--- config.mk ---
export PLATFORM = asap7
export DESIGN_NAME = button_debounce
export DESIGN_NICKNAME = d
export VERILOG_FILES = /design/src/rtl/button_pkg.sv /design/src/rtl/bit_sync.sv /design/src/rtl/button_debounce.sv
export SDC_FILE = /design/constraint.sdc
export NUM_CORES = 1
export LEC_CHECK = 0
export BUFFER_PORTS_ARGS = -buffer_cell BUFx2_ASAP7_75t_R
export CORE_MARGIN = 0.75
export CORE_UTILIZATION = 61
export CORNER = BC
export CTS_BUF_LIST = BUFx8_ASAP7_75t_R
export CTS_CLUSTER_DIAMETER = 10
export CTS_CLUSTER_SIZE = 25
export DETAILED_ROUTE_END_ITERATION = 6
export PLACE_DENSITY = 0.82
export RECOVER_POWER = 50
export REMOVE_ABC_BUFFERS = 1
export SYNTH_ARGS = -nofsm -noshare
export SYNTH_HDL_FRONTEND = slang
export SYNTH_HIERARCHICAL = 1
export SYNTH_MINIMUM_KEEP_SIZE = 0
export SYNTH_SLANG_ARGS = --single-unit
--- constraint.sdc ---
# times in ps, capacitances in fF
create_clock -name clk -period 340 [get_ports clk]
set_input_delay 85 -clock clk [delete_from_list [all_inputs] [get_ports clk]]
set_output_delay 85 -clock clk [all_outputs]
set_load 2 [all_outputs]
--- src/rtl/button_pkg.sv ---
// Shared types for the push-button conditioning logic.
package button_pkg;

  // Debounce FSM states: idle, qualifying a press, held, qualifying a release.
  typedef enum logic [1:0] {
    IDLE         = 2'd0,
    PRESS_WAIT   = 2'd1,
    PRESSED      = 2'd2,
    RELEASE_WAIT = 2'd3
  } debounce_state_e;

endpackage

--- src/rtl/bit_sync.sv ---
// Multi-flop synchroniser for a single asynchronous input bit.
module bit_sync #(
  parameter int STAGES = 2
) (
  input  logic clk,
  input  logic reset,
  input  logic d,
  output logic q
);

  if (STAGES < 2) begin : g_stages_check
    $error("bit_sync: STAGES must be at least 2");
  end

  logic [STAGES-1:0] chain_reg;

  for (genvar gi = 0; gi < STAGES; gi++) begin : g_stage
    // Each stage samples the previous one; stage 0 samples the raw pin.
    if (gi == 0) begin : g_first
      always_ff @(posedge clk) begin
        if (reset) chain_reg[gi] <= 1'b0;
        else       chain_reg[gi] <= d;
      end
    end else begin : g_rest
      always_ff @(posedge clk) begin
        if (reset) chain_reg[gi] <= 1'b0;
        else       chain_reg[gi] <= chain_reg[gi-1];
      end
    end
  end

  assign q = chain_reg[STAGES-1];

endmodule

--- src/rtl/button_debounce.sv ---
// Push-button conditioner: synchronise, debounce, and emit a clean level
// plus single-cycle press, release and long-press pulses.
module button_debounce
  import button_pkg::*;
#(
  parameter int SYNC_STAGES       = 2,
  parameter int DEBOUNCE_CYCLES   = 16,
  parameter int LONG_PRESS_CYCLES = 64
) (
  input  logic clk,
  input  logic reset,
  input  logic button_raw,
  output logic button_level,
  output logic press_pulse,
  output logic release_pulse,
  output logic long_press
);

  if (SYNC_STAGES < 2) begin : g_sync_check
    $error("button_debounce: SYNC_STAGES must be at least 2");
  end
  if (DEBOUNCE_CYCLES < 2) begin : g_deb_check
    $error("button_debounce: DEBOUNCE_CYCLES must be at least 2");
  end
  if (LONG_PRESS_CYCLES < 1) begin : g_long_check
    $error("button_debounce: LONG_PRESS_CYCLES must be at least 1");
  end

  localparam int CNT_W = $clog2(DEBOUNCE_CYCLES);
  localparam int HC_W  = $clog2(LONG_PRESS_CYCLES + 1);
  // The entry cycle counts as the first stable cycle, so the counter stops
  // two short of the full window.
  localparam logic [CNT_W-1:0] CNT_LAST = CNT_W'(DEBOUNCE_CYCLES - 2);
  localparam logic [HC_W-1:0]  HC_MAX   = HC_W'(LONG_PRESS_CYCLES);
  localparam logic [HC_W-1:0]  HC_PRE   = HC_W'(LONG_PRESS_CYCLES - 1);

  logic s;

  bit_sync #(
    .STAGES(SYNC_STAGES)
  ) u_sync (
    .clk  (clk),
    .reset(reset),
    .d    (button_raw),
    .q    (s)
  );

  debounce_state_e  state_reg, state_next;
  logic [CNT_W-1:0] cnt_reg, cnt_next;
  logic [HC_W-1:0]  hc_reg, hc_next;
  logic             level_reg, level_next;
  logic             press_reg, press_next;
  logic             release_reg, release_next;
  logic             long_reg, long_next;

  // State, counters and registered outputs.
  always_ff @(posedge clk) begin
    if (reset) begin
      state_reg   <= IDLE;
      cnt_reg     <= '0;
      hc_reg      <= '0;
      level_reg   <= 1'b0;
      press_reg   <= 1'b0;
      release_reg <= 1'b0;
      long_reg    <= 1'b0;
    end else begin
      state_reg   <= state_next;
      cnt_reg     <= cnt_next;
      hc_reg      <= hc_next;
      level_reg   <= level_next;
      press_reg   <= press_next;
      release_reg <= release_next;
      long_reg    <= long_next;
    end
  end

  // Next-state, counter and pulse decode.
  always_comb begin
    state_next   = state_reg;
    cnt_next     = cnt_reg;
    hc_next      = hc_reg;
    press_next   = 1'b0;
    release_next = 1'b0;
    long_next    = 1'b0;
    unique case (state_reg)
      IDLE: begin
        if (s) begin
          state_next = PRESS_WAIT;
          cnt_next   = '0;
        end
      end
      PRESS_WAIT: begin
        if (!s) begin
          state_next = IDLE;
        end else if (cnt_reg == CNT_LAST) begin
          state_next = PRESSED;
          press_next = 1'b1;
          hc_next    = '0;
        end else begin
          cnt_next = cnt_reg + CNT_W'(1);
        end
      end
      PRESSED: begin
        if (hc_reg != HC_MAX) hc_next = hc_reg + HC_W'(1);
        if (!s) begin
          state_next = RELEASE_WAIT;
          cnt_next   = '0;
        end else if (hc_reg == HC_PRE) begin
          // Only fire while staying in PRESSED so the pulse never lands
          // in a release-qualification cycle.
          long_next = 1'b1;
        end
      end
      RELEASE_WAIT: begin
        if (s) begin
          state_next = PRESSED;
        end else if (cnt_reg == CNT_LAST) begin
          state_next   = IDLE;
          release_next = 1'b1;
        end else begin
          cnt_next = cnt_reg + CNT_W'(1);
        end
      end
      default: begin
        state_next = IDLE;
        cnt_next   = '0;
        hc_next    = '0;
      end
    endcase
    level_next = (state_next == PRESSED) || (state_next == RELEASE_WAIT);
  end

  assign button_level  = level_reg;
  assign press_pulse   = press_reg;
  assign release_pulse = release_reg;
  assign long_press    = long_reg;

endmodule

Word-level counts from Yosys, hierarchy flattened --
Index checks and enable logic that the tools add are counted.
Word-level totals: bits in registers 19, latch bits 0, memory bits (writable) 0, ROM bits 0, input port bits 3, memories kept 0
Operators by class: add/subtract/negate cells 2, multiply operators 0, divide/modulo/power cells 0, order comparisons 0, equal/unequal tests 14, shift-type cells 0, mux-type cells 19, bitwise logic cells 4, reduce and logical (&&, ||, !) cells 8
Operators with widths (count):
- 7-bit two-way mux | 3
- 4-bit two-way mux | 5
- 4-bit one-hot mux with 4 select lines | 1
- 7-bit one-hot mux with 2 select lines | 1
- 2-bit two-way mux | 6
- 3-bit OR reduction | 3
- 2-bit == test, second input constant | 4
- 2-bit != test, second input constant | 4
- 2-bit one-hot mux with 4 select lines | 1
- 4-bit AND reduction | 2
- 7-bit by 1-bit adder with 7-bit output, second input constant | 1
- 7-bit by 6-bit == test with 1-bit output, second input constant | 1
- 7-bit != test, second input constant | 1
- 4-bit by 1-bit adder with 4-bit output, second input constant | 1
- 4-bit == test, second input constant | 1
- 2-bit by 1-bit != test with 1-bit output, second input constant | 2
- 1-bit NOT | 4
- 2-bit by 1-bit == test with 1-bit output, second input constant | 1
- 2-bit logical NOT | 1
- 1-bit two-way mux | 2
- 2-bit nonzero test | 1
- 1-bit logical OR | 1

Logic depth before layout (Yosys ltp) --
Gate-level depths: netlist of run 1.
word-level depth 6, gate-level depth with buffers 6, depth with buffers taken out 5

Hierarchy --
The synthesis of run 1 kept the hierarchy.
By module, submodules not included:
- button_debounce | times used 1, cells an instance 99, area each 12.962 µm², seq. area each 4.666 µm²
- bit_sync | times used 1, cells an instance 6, area each 0.919 µm², seq. area each 0.583 µm²

Least setup slack after synthesis of run 1 --
Ideal clock, no wire load.
path type input-to-reg, start in reset, end reg hc_reg[4], setup time 15.2 ps, arrival 175.4 ps, data required time 324.8 ps, path slack 149.4 ps, cell stages on the path 5, buffers on the path 1, cell sequence BUFx2 INVx1 AND3x1 AO31x2 AO21x1
RTL lines:
- from (decl) | RTL line button_debounce.sv:11 | input logic reset,
- to (signal assigned) | RTL line button_debounce.sv:69 | hc_reg <= hc_next;
- to (decl) | RTL line button_debounce.sv:50 | logic [HC_W-1:0] hc_reg, hc_next;

Final worst setup path of run 1 --
start reg level_reg, in the netlist button_level, end out button_level
RTL lines:
- from (decl) | RTL line button_debounce.sv:51 | logic level_reg, level_next;
- from (signal assigned) | RTL line button_debounce.sv:70 | level_reg <= level_next;
- to (decl) | RTL line button_debounce.sv:13 | output logic button_level,
No word-level cell between the ends.

==> metrics.md, run 1 <==
| Metric | Value |
|---|---|
| Status | complete, no violations |
| Transition time at the pin with the least slew margin | 59.8 ps |
| Number of vias per cell after detailed routing | ~6.7 |
| Worst slack on hold paths | 34.5 ps |
| Detailed-route via count | 966 |
| Syn_area_per_cell | 0.132 um2 |
| CTS hold repair buffers | 0 |
| # Post-CTS Setup Buffers | 0 |
| Routed WL | roughly 230 um |
| Portion of the post-synthesis area used by sequential elements | 37.8% |
| Max reg flops | 7 |
| Worst-Skew Late Latency | roughly 34 ps |
| Seq. cell area | 5.25 um2 |
| Detailed-route wire length per cell | 1.59 um |
| Worst ir drop on vdd | 4840 uV |
| Die Wd | around 6.3 um |
| DRC violations left | 0 |
| Async set or reset register ratio after synthesis | 0% |
| Internal power summed over all cells | 136 uW |
| M2 Track Usage GR | 18.1% |
| Power density over the cells | 10800 mW/mm2 |
| Highest net fanout along the worst path | 9 |
| Relative area change from synthesis to final layout | 12.4% |
| Die Y | 6.27 um |
| Busiest layer in global routing | M2 |
| Half-perimeter wire length of the detailed placement result | 165 um |
| Number of distinct library cells after synthesis | 35 |
| Origin of the critical flop-to-flop path | hc_reg[0] |
| Via count of the first global-routing pass | between 800 and 900 |
| Critical Path Source | button_level |
| Proportion of power drawn by the clock network | 47.6% |
| Final Critical Period | approximately 220 ps |
| Multi-input gate area | 7.46 um2 |
| Number of storage elements in the synthesis netlist | 18 |
| RSZ-0062 raised after global routing | false |
| Beginning of the worst hold path | u_sync/chain_reg[0] |
| Switching part of the total | between 10% and 20% |
| Number of max-slew violations in the final report | 0 |
| Type of the worst min-delay path | register to register |
| Ports placed on the boundary | 7 |
| Mapped Area | 13.9 um2 |
| Hold Violations, Final | 0 |
| GRT Total Usage | 7.33% |
| Data required, critical path | 255 ps |
| Residual overflow from global routing | 0 |
| Effective utilization at floorplan | 63.6% |
| Switching power total | roughly 32 uW |
| Final Skew | 1.17 ps |
| Fill cells | 108 |
| Max Buffers Root-to-Sink | 2 |
| Antenna fix cells | 0 |
| Ratio of cells with drive above 1 in the final layout | a little over a quarter |
| CTS H-tree depth | 1 |
| Critical path startpoint category | register |
| Post-CTS clock slew at the launch and capture registers of the worst setup and hold paths | 11 ps |
| M3 usage | 13.5% |
| Number of cells on the worst reg-to-reg path | 4 |
| Portion of total power attributed to sequential cells | 48.4% |
| CTS tree | built |
| Antenna-violating nets left | 0 |
| Leak pwr | 9.11 nW |
| Die ar. | 39.3 um2 |
| Maximum frequency from static timing analysis | 4.59 GHz |
| Cell at the root of the clock tree | BUFx8 |
| Port buffer count | 6 |
| Weighted congestion at the end of routability-driven global placement | 0.540 |
| Maximum number of pins on one net before global-route repair | 13 |
| Iter 0 DRT Violations | 15 |
| Core outline area | 21.8 um2 |
| Critical R2R Capture | hc_reg[0] |
| Number of setup violations in the final report | 0 |
| Worst EP arrival | 133 ps |
| Slew margin rel. | 81.3% |
| TritonCTS Buffers | 3 |
| Ratio of final minimum period to clock period | 64.1% |
| Number of nets in the layout | 115 |
| Combinational share of power | 3.9% |
| M4 Track Usage GR | roughly 1.9% |
| DP Area | 14.9 um2 |
| Maximum Capacitance Violations | 0 |
| Worst R2R Setup Slack | 163 ps |
| Final-layout setup total negative slack | 0 ps |
| Total number of placement rows | 17 |
| Post-cts gate resize count | 0 |
| Yosys warning total | 33 |
| Critical Path Sink Type | output pin |
| Setup Crit Path Kind | register to output pin |
| Final worst slack | 122 ps |
| Pre-CTS worst setup slack | ~140 ps |
| Worst hold path endpoint | u_sync/q |
| WHS Path Cells | 1 |
| Most used flip-flop cell after synthesis | DFFHQNx1 |
| Number of optimization iterations in the first detailed-route pass | 2 |
| Synthesized instance count | 105 |
| Global-route wire length before repair | 372 um |
| Number of sinks on the clock net | 18 |
| Final instance area | around 16 um2 |
-- power groups by stage --
stage / registers (mW) / clock network (mW) / logic, mW
after floorplan: 0.0837 / 0 / 0.00471
after global placement: 0.0838 / 0 / 0.00650
after detailed placement: 0.0838 / 0 / 0.00662
after CTS: 0.0815 / 0.0802 / 0.00663
after global routing: 0.0815 / 0.0824 / 0.00691
final: 0.0815 / 0.0801 / 0.00657
-- per-layer routing --
metal,up-vias,wire length (um)
M7,-,0
M6,0,0
M5,0,4
M4,6,18
M3,74,111
M2,503,95
M1,383,-
-- critical path, stage by stage, from the launching register on --
cell and delay [ps]:
DFFHQNx1 61, INVx2 17, BUFx2 20
-- worst max path at each step --
stage,end,slack [ps],depth (start not counted)
6_report,button_level,122,2
5_1_grt,button_level,120,2
4_1_cts,button_level,123,2
3_5_place_dp,hc_reg[4],135,5
3_3_place_gp,hc_reg[4],137,5
2_1_floorplan,hc_reg[0],173,4
-- layout make-up --
| class | instances | share of cell area, % |
|---|---|---|
| Clock buffer | 4 | 4.49 |
| Timing Repair Buffer | 6 | 2.80 |
| Sequential cell | 18 | 33.6 |
| Tap cell | 34 | 6.36 |
| Multi-Input combinational cell | 66 | 47.9 |
| Inverter | 17 | 4.86 |
-- synth_stat cells (2+ instances only) --
cell type  number  area (um2)
OA31x2          2       0.437
OR4x1           3       0.306
AND4x1          3       0.306
INVx1          15       0.656
OAI21x1         3       0.350
AO21x1          5       0.437
BUFx3           2       0.175
NOR2x1          8       0.700
OR5x1           3       0.350
INVx2           2       0.117
OR2x2           2       0.175
AOI211x1        2       0.350
OA211x2         4       0.467
NAND2x1         5       0.437
AND2x2          2       0.175
AND3x1          3       0.262
DFFHQNx1       18        5.25
OR3x1           5       0.437
OA21x2          2       0.204
-- through the flow --
| step | util [%] | instances | power (mW) |
|---|---|---|---|
| global placement | 68.4 | 141 | 0.0903 |
| detailed placement | 68.4 | 141 | 0.0905 |
| finish | 71.5 | 145 | 0.168 |
| CTS | 71.6 | 145 | 0.168 |
| global route | 71.5 | 145 | 0.171 |
| floorplan | - | 101 | 0.0884 |
-- layout by cell type (no fill, tap or decap), types with 2 or more instances in the layout --
master | synthesis | final
BUFx2 | 1 | 6
DFFHQNx1 | 18 | 18
OR2x2 | 2 | 2
AO21x1 | 5 | 5
OR4x1 | 3 | 3
OA211x2 | 4 | 4
OA21x2 | 2 | 2
AND2x2 | 2 | 2
OR5x1 | 3 | 3
NAND2x1 | 5 | 5
OAI21x1 | 3 | 3
OR3x1 | 5 | 5
AND3x1 | 3 | 3
INVx1 | 15 | 16
OA31x2 | 2 | 2
AOI211x1 | 2 | 2
BUFx8 | 0 | 4
NOR2x1 | 8 | 8
AND4x1 | 3 | 3
-- cells by family (layout without fill, tap and decap cells) --
| group | Yosys count | in the layout | share of synthesized area, % |
|---|---|---|---|
| flip-flops | 18 | 18 | 37.8 |
| AO/OA/AOI/OAI | 25 | 25 | 24.1 |
| XOR/XNOR | 2 | 2 | 2.31 |
| AND/OR/NAND/NOR | 39 | 39 | 27.4 |
| buffers and inverters | 21 | 27 | 8.40 |
Power figures use the tool's default switching activity.
==> inputs of run 2 (changes only) <==
--- a/config.mk
+++ b/config.mk
@@ -7,13 +7,13 @@
 export LEC_CHECK = 0
 export BUFFER_PORTS_ARGS = -buffer_cell BUFx2_ASAP7_75t_R
 export CORE_MARGIN = 0.75
-export CORE_UTILIZATION = 61
+export CORE_UTILIZATION = 55
 export CORNER = BC
 export CTS_BUF_LIST = BUFx8_ASAP7_75t_R
 export CTS_CLUSTER_DIAMETER = 10
 export CTS_CLUSTER_SIZE = 25
 export DETAILED_ROUTE_END_ITERATION = 6
-export PLACE_DENSITY = 0.82
+export PLACE_DENSITY = 0.78
 export RECOVER_POWER = 50
 export REMOVE_ABC_BUFFERS = 1
 export SYNTH_ARGS = -nofsm -noshare
==> constraint.sdc (replaced) <==
# times in ps, capacitances in fF
create_clock -name clk -period 200 [get_ports clk]
set_input_delay 50 -clock clk [delete_from_list [all_inputs] [get_ports clk]]
set_output_delay 50 -clock clk [all_outputs]
set_load 2 [all_outputs]
==> metrics.md, run 2 (same netlist as run 1, synthesis figures left out) <==
| Metric | Value |
|---|---|
| Number of cells on the worst reg-to-reg path | 4 (unchanged) |
| Final instance area | 15.8 um2 (+1.5%) |
| CTS H-tree depth | 1 (unchanged) |
| Fill cells | 123 (+14%) |
| Critical path startpoint category | register |
| Worst ir drop on vdd | 9250 uV (+91%) |
| M2 Wirelength | 90 um (-5.3%) |
| Type of the worst min-delay path | input port to register |
| Power, Total | 286 uW (+70%) |
| Post-cts gate resize count | 0 (unchanged) |
| Critical Path Sink Type | output pin |
| Core outline area | 24.1 um2 (+11%) |
| GRT Total Usage | 6.80% (-0.54 points) |
| Half-perimeter wire length of the detailed placement result | 162 um (-1.9%) |
| Weighted congestion at the end of routability-driven global placement | 0.525 (-2.8%) |
| Final Critical Period | 180 ps |
| Hold Violations, Final | 0 (unchanged) |
| Total number of placement rows | 18 (+1) |
| Origin of the critical flop-to-flop path | hc_reg[1] |
| Setup Crit Path Kind | register to output pin |
| Cell at the root of the clock tree | BUFx8 |
| Number of sinks on the clock net | 18 (unchanged) |
| Port buffer count | 6 (unchanged) |
| Number of vias per cell after detailed routing | 6.32 (-5.2%) |
| Relative area change from synthesis to final layout | 14.1% |
| Ports placed on the boundary | 7 (unchanged) |
| WHS Path Cells | 2 (+1) |
| Leak pwr | 9.40 nW (+3.2%) |
| Antenna fix cells | 0 (unchanged) |
| Final Skew | 1.08 ps (-0.0923 ps) |
| TritonCTS Buffers | 3 (unchanged) |
| Die ar. | 42.5 um2 (+8.2%) |
| DRC violations left | 0 (unchanged) |
| Maximum Capacitance Violations | 0 (unchanged) |
| Wire length on M3 | 102 um (-8.1%) |
| Beginning of the worst hold path | button_raw |
| Detailed-route wire length per cell | 1.44 um (-9.5%) |
| Worst EP arrival | 130 ps (-3 ps) |
| Number of setup violations in the final report | 0 (unchanged) |
| Effective utilization at floorplan | 57.5% (-6.1 points) |
| Critical R2R Capture | hc_reg[0] |
| Highest net fanout along the worst path | 9 (unchanged) |
| Most common cell after layout, fill and taps aside | DFFHQNx1 |
| Global-route wire length before repair | 365 um (-1.9%) |
| Via count of the first global-routing pass | 820 (-0.73%) |
| DR WL M4 | 18 um (unchanged) |
| CTS tree | built |
| Commonest cells after routing, fill and taps aside | DFFHQNx1 (18), INVx1 (16), NOR2x1 (8) |
| Status | complete, no violations |
| Ratio of final minimum period to clock period | 90.2% |
| Worst R2R Setup Slack | 31 ps (-132 ps) |
| Maximum number of pins on one net before global-route repair | 13 (unchanged) |
| Slew margin rel. | 81.8% (+0.47 points) |
| Routed WL | 214 um (-7.0%) |
| Ratio of cells with drive above 1 in the final layout | 28.3% (+1.3 points) |
| Final-layout setup total negative slack | 0 ps (unchanged) |
| Iter 0 DRT Violations | 29 (+14) |
| Die Y | 6.52 um (+4.0%) |
| Die Wd | 6.52 um (+4.0%) |
| Maximum frequency from static timing analysis | 5.54 GHz |
| DP Area | 15.1 um2 (+1.6%) |
| Worst hold path endpoint | u_sync/chain_reg[0] |
| Transition time at the pin with the least slew margin | 58.3 ps (-1.49 ps) |
| Multi-input gate area | 7.46 um2 (unchanged) |
| Residual overflow from global routing | 0 (unchanged) |
| Post-CTS clock slew at the launch and capture registers of the worst setup and hold paths | 11 ps (about the same) |
| Number of max-slew violations in the final report | 0 (unchanged) |
| Antenna-violating nets left | 0 (unchanged) |
| Detailed-route via count | 941 (-2.6%) |
| Number of optimization iterations in the first detailed-route pass | 2 (unchanged) |
| Data required, critical path | 150 ps (-105 ps) |
| RSZ-0062 raised after global routing | false |
| CTS hold repair buffers | 0 (unchanged) |
| Worst-Skew Late Latency | 33 ps (about the same) |
| Power density over the cells | 18100 mW/mm2 (+68%) |
| Number of nets in the layout | 117 (+1.7%) |
| # Post-CTS Setup Buffers | 0 (unchanged) |
| Critical Path Source | button_level |
| Max Buffers Root-to-Sink | 2 (unchanged) |
| Seq. cell area | 5.25 um2 (unchanged) |
| Max reg flops | 7 (unchanged) |
-- run 2: changes by cell type in the layout (fill, tap and decap cells not counted) --
cell,change
BUFx3,+2
-- run 2: metal layers --
metal | share of wire [%] | vias up | global-route usage [%]
M2 | 42 | 494 | 17.0
M4 | 8.4 | 6 | 1.92
M5 | 1.4 | 0 | 2.09
M7 | 0 | - | 0
M3 | 48 | 54 | 12.3
M1 | - | 387 | -
M6 | 0 | 0 | 0
-- run 2: through the flow --
step	setup WS, ps	std cells	util [%]	hold slack [ps]
after global routing	15.6	149	65.6	29.3
final	19.6	149	65.6	28.9
after floorplan	32.6	101	-	32.4
after global placement	28.3	145	62.7	33.7
after CTS	19.1	149	65.6	28.9
after detailed placement	27.7	145	62.7	34.2
-- run 2: worst max-delay path: stages, from the launching register on --
cell	delay [ps]
DFFHQNx1	60
INVx2	16
BUFx2	20
-- run 2: how the worst max path moves through the flow --
stage / to / slack (ps)
detailed placement: hc_reg[0] / 28
floorplan: hc_reg[0] / 33
CTS: button_level / 19
global route: button_level / 16
global placement: hc_reg[0] / 28
finish: button_level / 20
-- run 2: area by class of cell --
cell class | count | share of cell area, %
multi-input combinational | 66 | 47.1
sequential | 18 | 33.1
timing repair buffer | 8 | 3.87
tap | 36 | 6.63
inverter | 17 | 4.79
clock buffer | 4 | 4.42
-- run 2: power breakdown --
| part | internal, mW | switching (mW) | total [mW] |
|---|---|---|---|
| clock | 0.0903 | 0.0458 | 0.136 |
| sequential | 0.137 | 0.000767 | 0.138 |
| combinational | 0.00456 | 0.00714 | 0.0117 |
| total | 0.232 | 0.0537 | 0.286 |
==> inputs of run 3 (changes only) <==
--- a/config.mk
+++ b/config.mk
@@ -5,15 +5,15 @@
 export SDC_FILE = /design/constraint.sdc
 export NUM_CORES = 1
 export LEC_CHECK = 0
-export BUFFER_PORTS_ARGS = -buffer_cell BUFx2_ASAP7_75t_R
+export BUFFER_PORTS_ARGS = -buffer_cell BUFx3_ASAP7_75t_R
 export CORE_MARGIN = 0.75
-export CORE_UTILIZATION = 55
+export CORE_UTILIZATION = 53
 export CORNER = BC
-export CTS_BUF_LIST = BUFx8_ASAP7_75t_R
+export CTS_BUF_LIST = BUFx16f_ASAP7_75t_R
 export CTS_CLUSTER_DIAMETER = 10
 export CTS_CLUSTER_SIZE = 25
 export DETAILED_ROUTE_END_ITERATION = 6
-export PLACE_DENSITY = 0.78
+export PLACE_DENSITY = 0.76
 export RECOVER_POWER = 50
 export REMOVE_ABC_BUFFERS = 1
 export SYNTH_ARGS = -nofsm -noshare
==> metrics.md, run 3 (same netlist as run 1, synthesis figures left out) <==
| Metric | Value |
|---|---|
| Relative area change from synthesis to final layout | 16.6% |
| Power density over the cells | 21500 mW/mm2 (+19%) |
| Max Buffers Root-to-Sink | 2 (unchanged) |
| Cell total after placement | 145 (unchanged) |
| Ports placed on the boundary | 7 (unchanged) |
| Effective utilization at floorplan | 56.3% (-1.2 points) |
| Commonest cells after routing, fill and taps aside | DFFHQNx1 (18), INVx1 (16), NOR2x1 (8) |
| Cell Count, Final, Fillers Out | 149 (unchanged) |
| Number of max-slew violations in the final report | 0 (unchanged) |
| Number of cells on the worst reg-to-reg path | 4 (unchanged) |
| Cell at the root of the clock tree | BUFx16f |
| Type of the worst min-delay path | input port to register |
| Highest net fanout along the worst path | 9 (unchanged) |
| Ratio of final minimum period to clock period | 86.7% (-3.6 points) |
| Final Skew | 1.21 ps (+0.128 ps) |
| Worst EP arrival | 123 ps (-7 ps) |
| Worst-Skew Late Latency | 28 ps (-5 ps) |
| Antenna-violating nets left | 0 (unchanged) |
| GRT Total Usage | 7.19% (+0.39 points) |
| Leak pwr | 9.86 nW (+4.9%) |
| Number of nets in the layout | 117 (unchanged) |
| Maximum frequency from static timing analysis | 5.77 GHz (+4.1%) |
| Routed WL | 226 um (+5.6%) |
| CTS H-tree depth | 1 (unchanged) |
| Weighted congestion at the end of routability-driven global placement | 0.518 (-1.3%) |
| Critical Path Sink Type | output pin |
| # Post-CTS Setup Buffers | 0 (unchanged) |
| Detailed-route via count | 986 (+4.8%) |
| Number of vias per cell after detailed routing | 6.62 (+4.8%) |
| RSZ-0062 raised after global routing | false |
| Final-layout setup total negative slack | 0 ps (unchanged) |
| Most common cell after layout, fill and taps aside | DFFHQNx1 |
| Max reg flops | 7 (unchanged) |
| Maximum Capacitance Violations | 0 (unchanged) |
| Die Y | 6.62 um (+1.4%) |
| Die Wd | 6.62 um (+1.4%) |
| Multi-input gate area | 7.46 um2 (unchanged) |
| Post-CTS clock slew at the launch and capture registers of the worst setup and hold paths | 8 ps (-3 ps) |
| Hold Violations, Final | 0 (unchanged) |
| Setup Crit Path Kind | register to output pin |
| Maximum number of pins on one net before global-route repair | 13 (unchanged) |
| Number of setup violations in the final report | 0 (unchanged) |
| Post-cts gate resize count | 0 (unchanged) |
| Ratio of cells with drive above 1 in the final layout | 28.3% (unchanged) |
| Via count of the first global-routing pass | 859 (+4.8%) |
| CTS hold repair buffers | 0 (unchanged) |
| Critical path startpoint category | register |
| Slew margin rel. | 81.6% (-0.13 points) |
| Die ar. | 43.8 um2 (+2.9%) |
| Number of optimization iterations in the first detailed-route pass | 2 (unchanged) |
| CTS tree | built |
| Detailed-route wire length per cell | 1.52 um (+5.6%) |
| Data required, critical path | 150 ps (about the same) |
| Total number of placement rows | 18 (unchanged) |
| TritonCTS Buffers | 3 (unchanged) |
| Core outline area | 24.7 um2 (+2.2%) |
| Status | complete, no violations |
| Fill cells | 111 (-9.8%) |
| Half-perimeter wire length of the detailed placement result | 154 um (-5.2%) |
| Global-route wire length before repair | 387 um (+6.0%) |
| Transition time at the pin with the least slew margin | 58.7 ps (+0.424 ps) |
| Antenna fix cells | 0 (unchanged) |
| Iter 0 DRT Violations | 11 (-62%) |
| Worst ir drop on vdd | 9600 uV (+3.7%) |
| Port buffer count | 6 (unchanged) |
| DRC violations left | 0 (unchanged) |
| Final Critical Period | 173 ps (-7.10 ps) |
| WHS Path Cells | 2 (unchanged) |
| Residual overflow from global routing | 0 (unchanged) |
| Seq. cell area | 5.25 um2 (unchanged) |
| Number of sinks on the clock net | 18 (unchanged) |
## run 3: power by group
| part | switching, mW | total (mW) | internal (mW) |
|---|---|---|---|
| clock | 0.0587 | 0.197 | 0.138 |
| combinational | 0.00727 | 0.0120 | 0.00472 |
| sequential | 0.000761 | 0.139 | 0.138 |
| total | 0.0667 | 0.348 | 0.281 |
## run 3: metrics by stage
stage	hold WS, ps	cell area [um2]	total power, mW	util (%)	worst slack (ps)
after detailed placement	34.0	15.2	0.154	61.8	28.5
final	33.6	16.2	0.348	65.6	26.7
after global placement	33.3	15.2	0.154	61.8	30.8
after floorplan	32.4	13.5	0.150	-	32.6
after global routing	33.7	16.2	0.353	65.6	20.3
after CTS	33.6	16.3	0.347	65.9	26.7
## run 3: area by class of cell
| type | count | area share, % |
|---|---|---|
| well taps | 36 | 6.49 |
| clock buffers | 3 | 5.95 |
| flip-flops and latches | 18 | 32.4 |
| clock inverters | 1 | 0.360 |
| repair buffers | 8 | 3.96 |
| inverters | 17 | 4.68 |
| multi-input cells | 66 | 46.1 |
## run 3: critical path: stages, from the launching register on
cell      delay, ps
DFFHQNx1         59
INVx2            17
BUFx3            18
## run 3: path summary, 6_finish.rpt
| path | start | to | slack, ps |
|---|---|---|---|
| worst min-delay path | button_raw | u_sync/chain_reg[0] | 34 |
| worst min register to register | u_sync/chain_reg[0] | u_sync/q | 35 |
| worst max register to register | hc_reg[1] | hc_reg[0] | 28 |
| worst max-delay path | button_level | button_level | 27 |
## run 3: metal layers
metal	track usage [%]	part of all wire, %	routed length (um)	vias to the layer above
M7	0	0	0	-
M6	0	0	0	0
M5	2.56	2.2	5	0
M4	2.08	10	23	7
M3	12.7	46	105	65
M2	17.9	40	90	527
M1	-	-	-	387
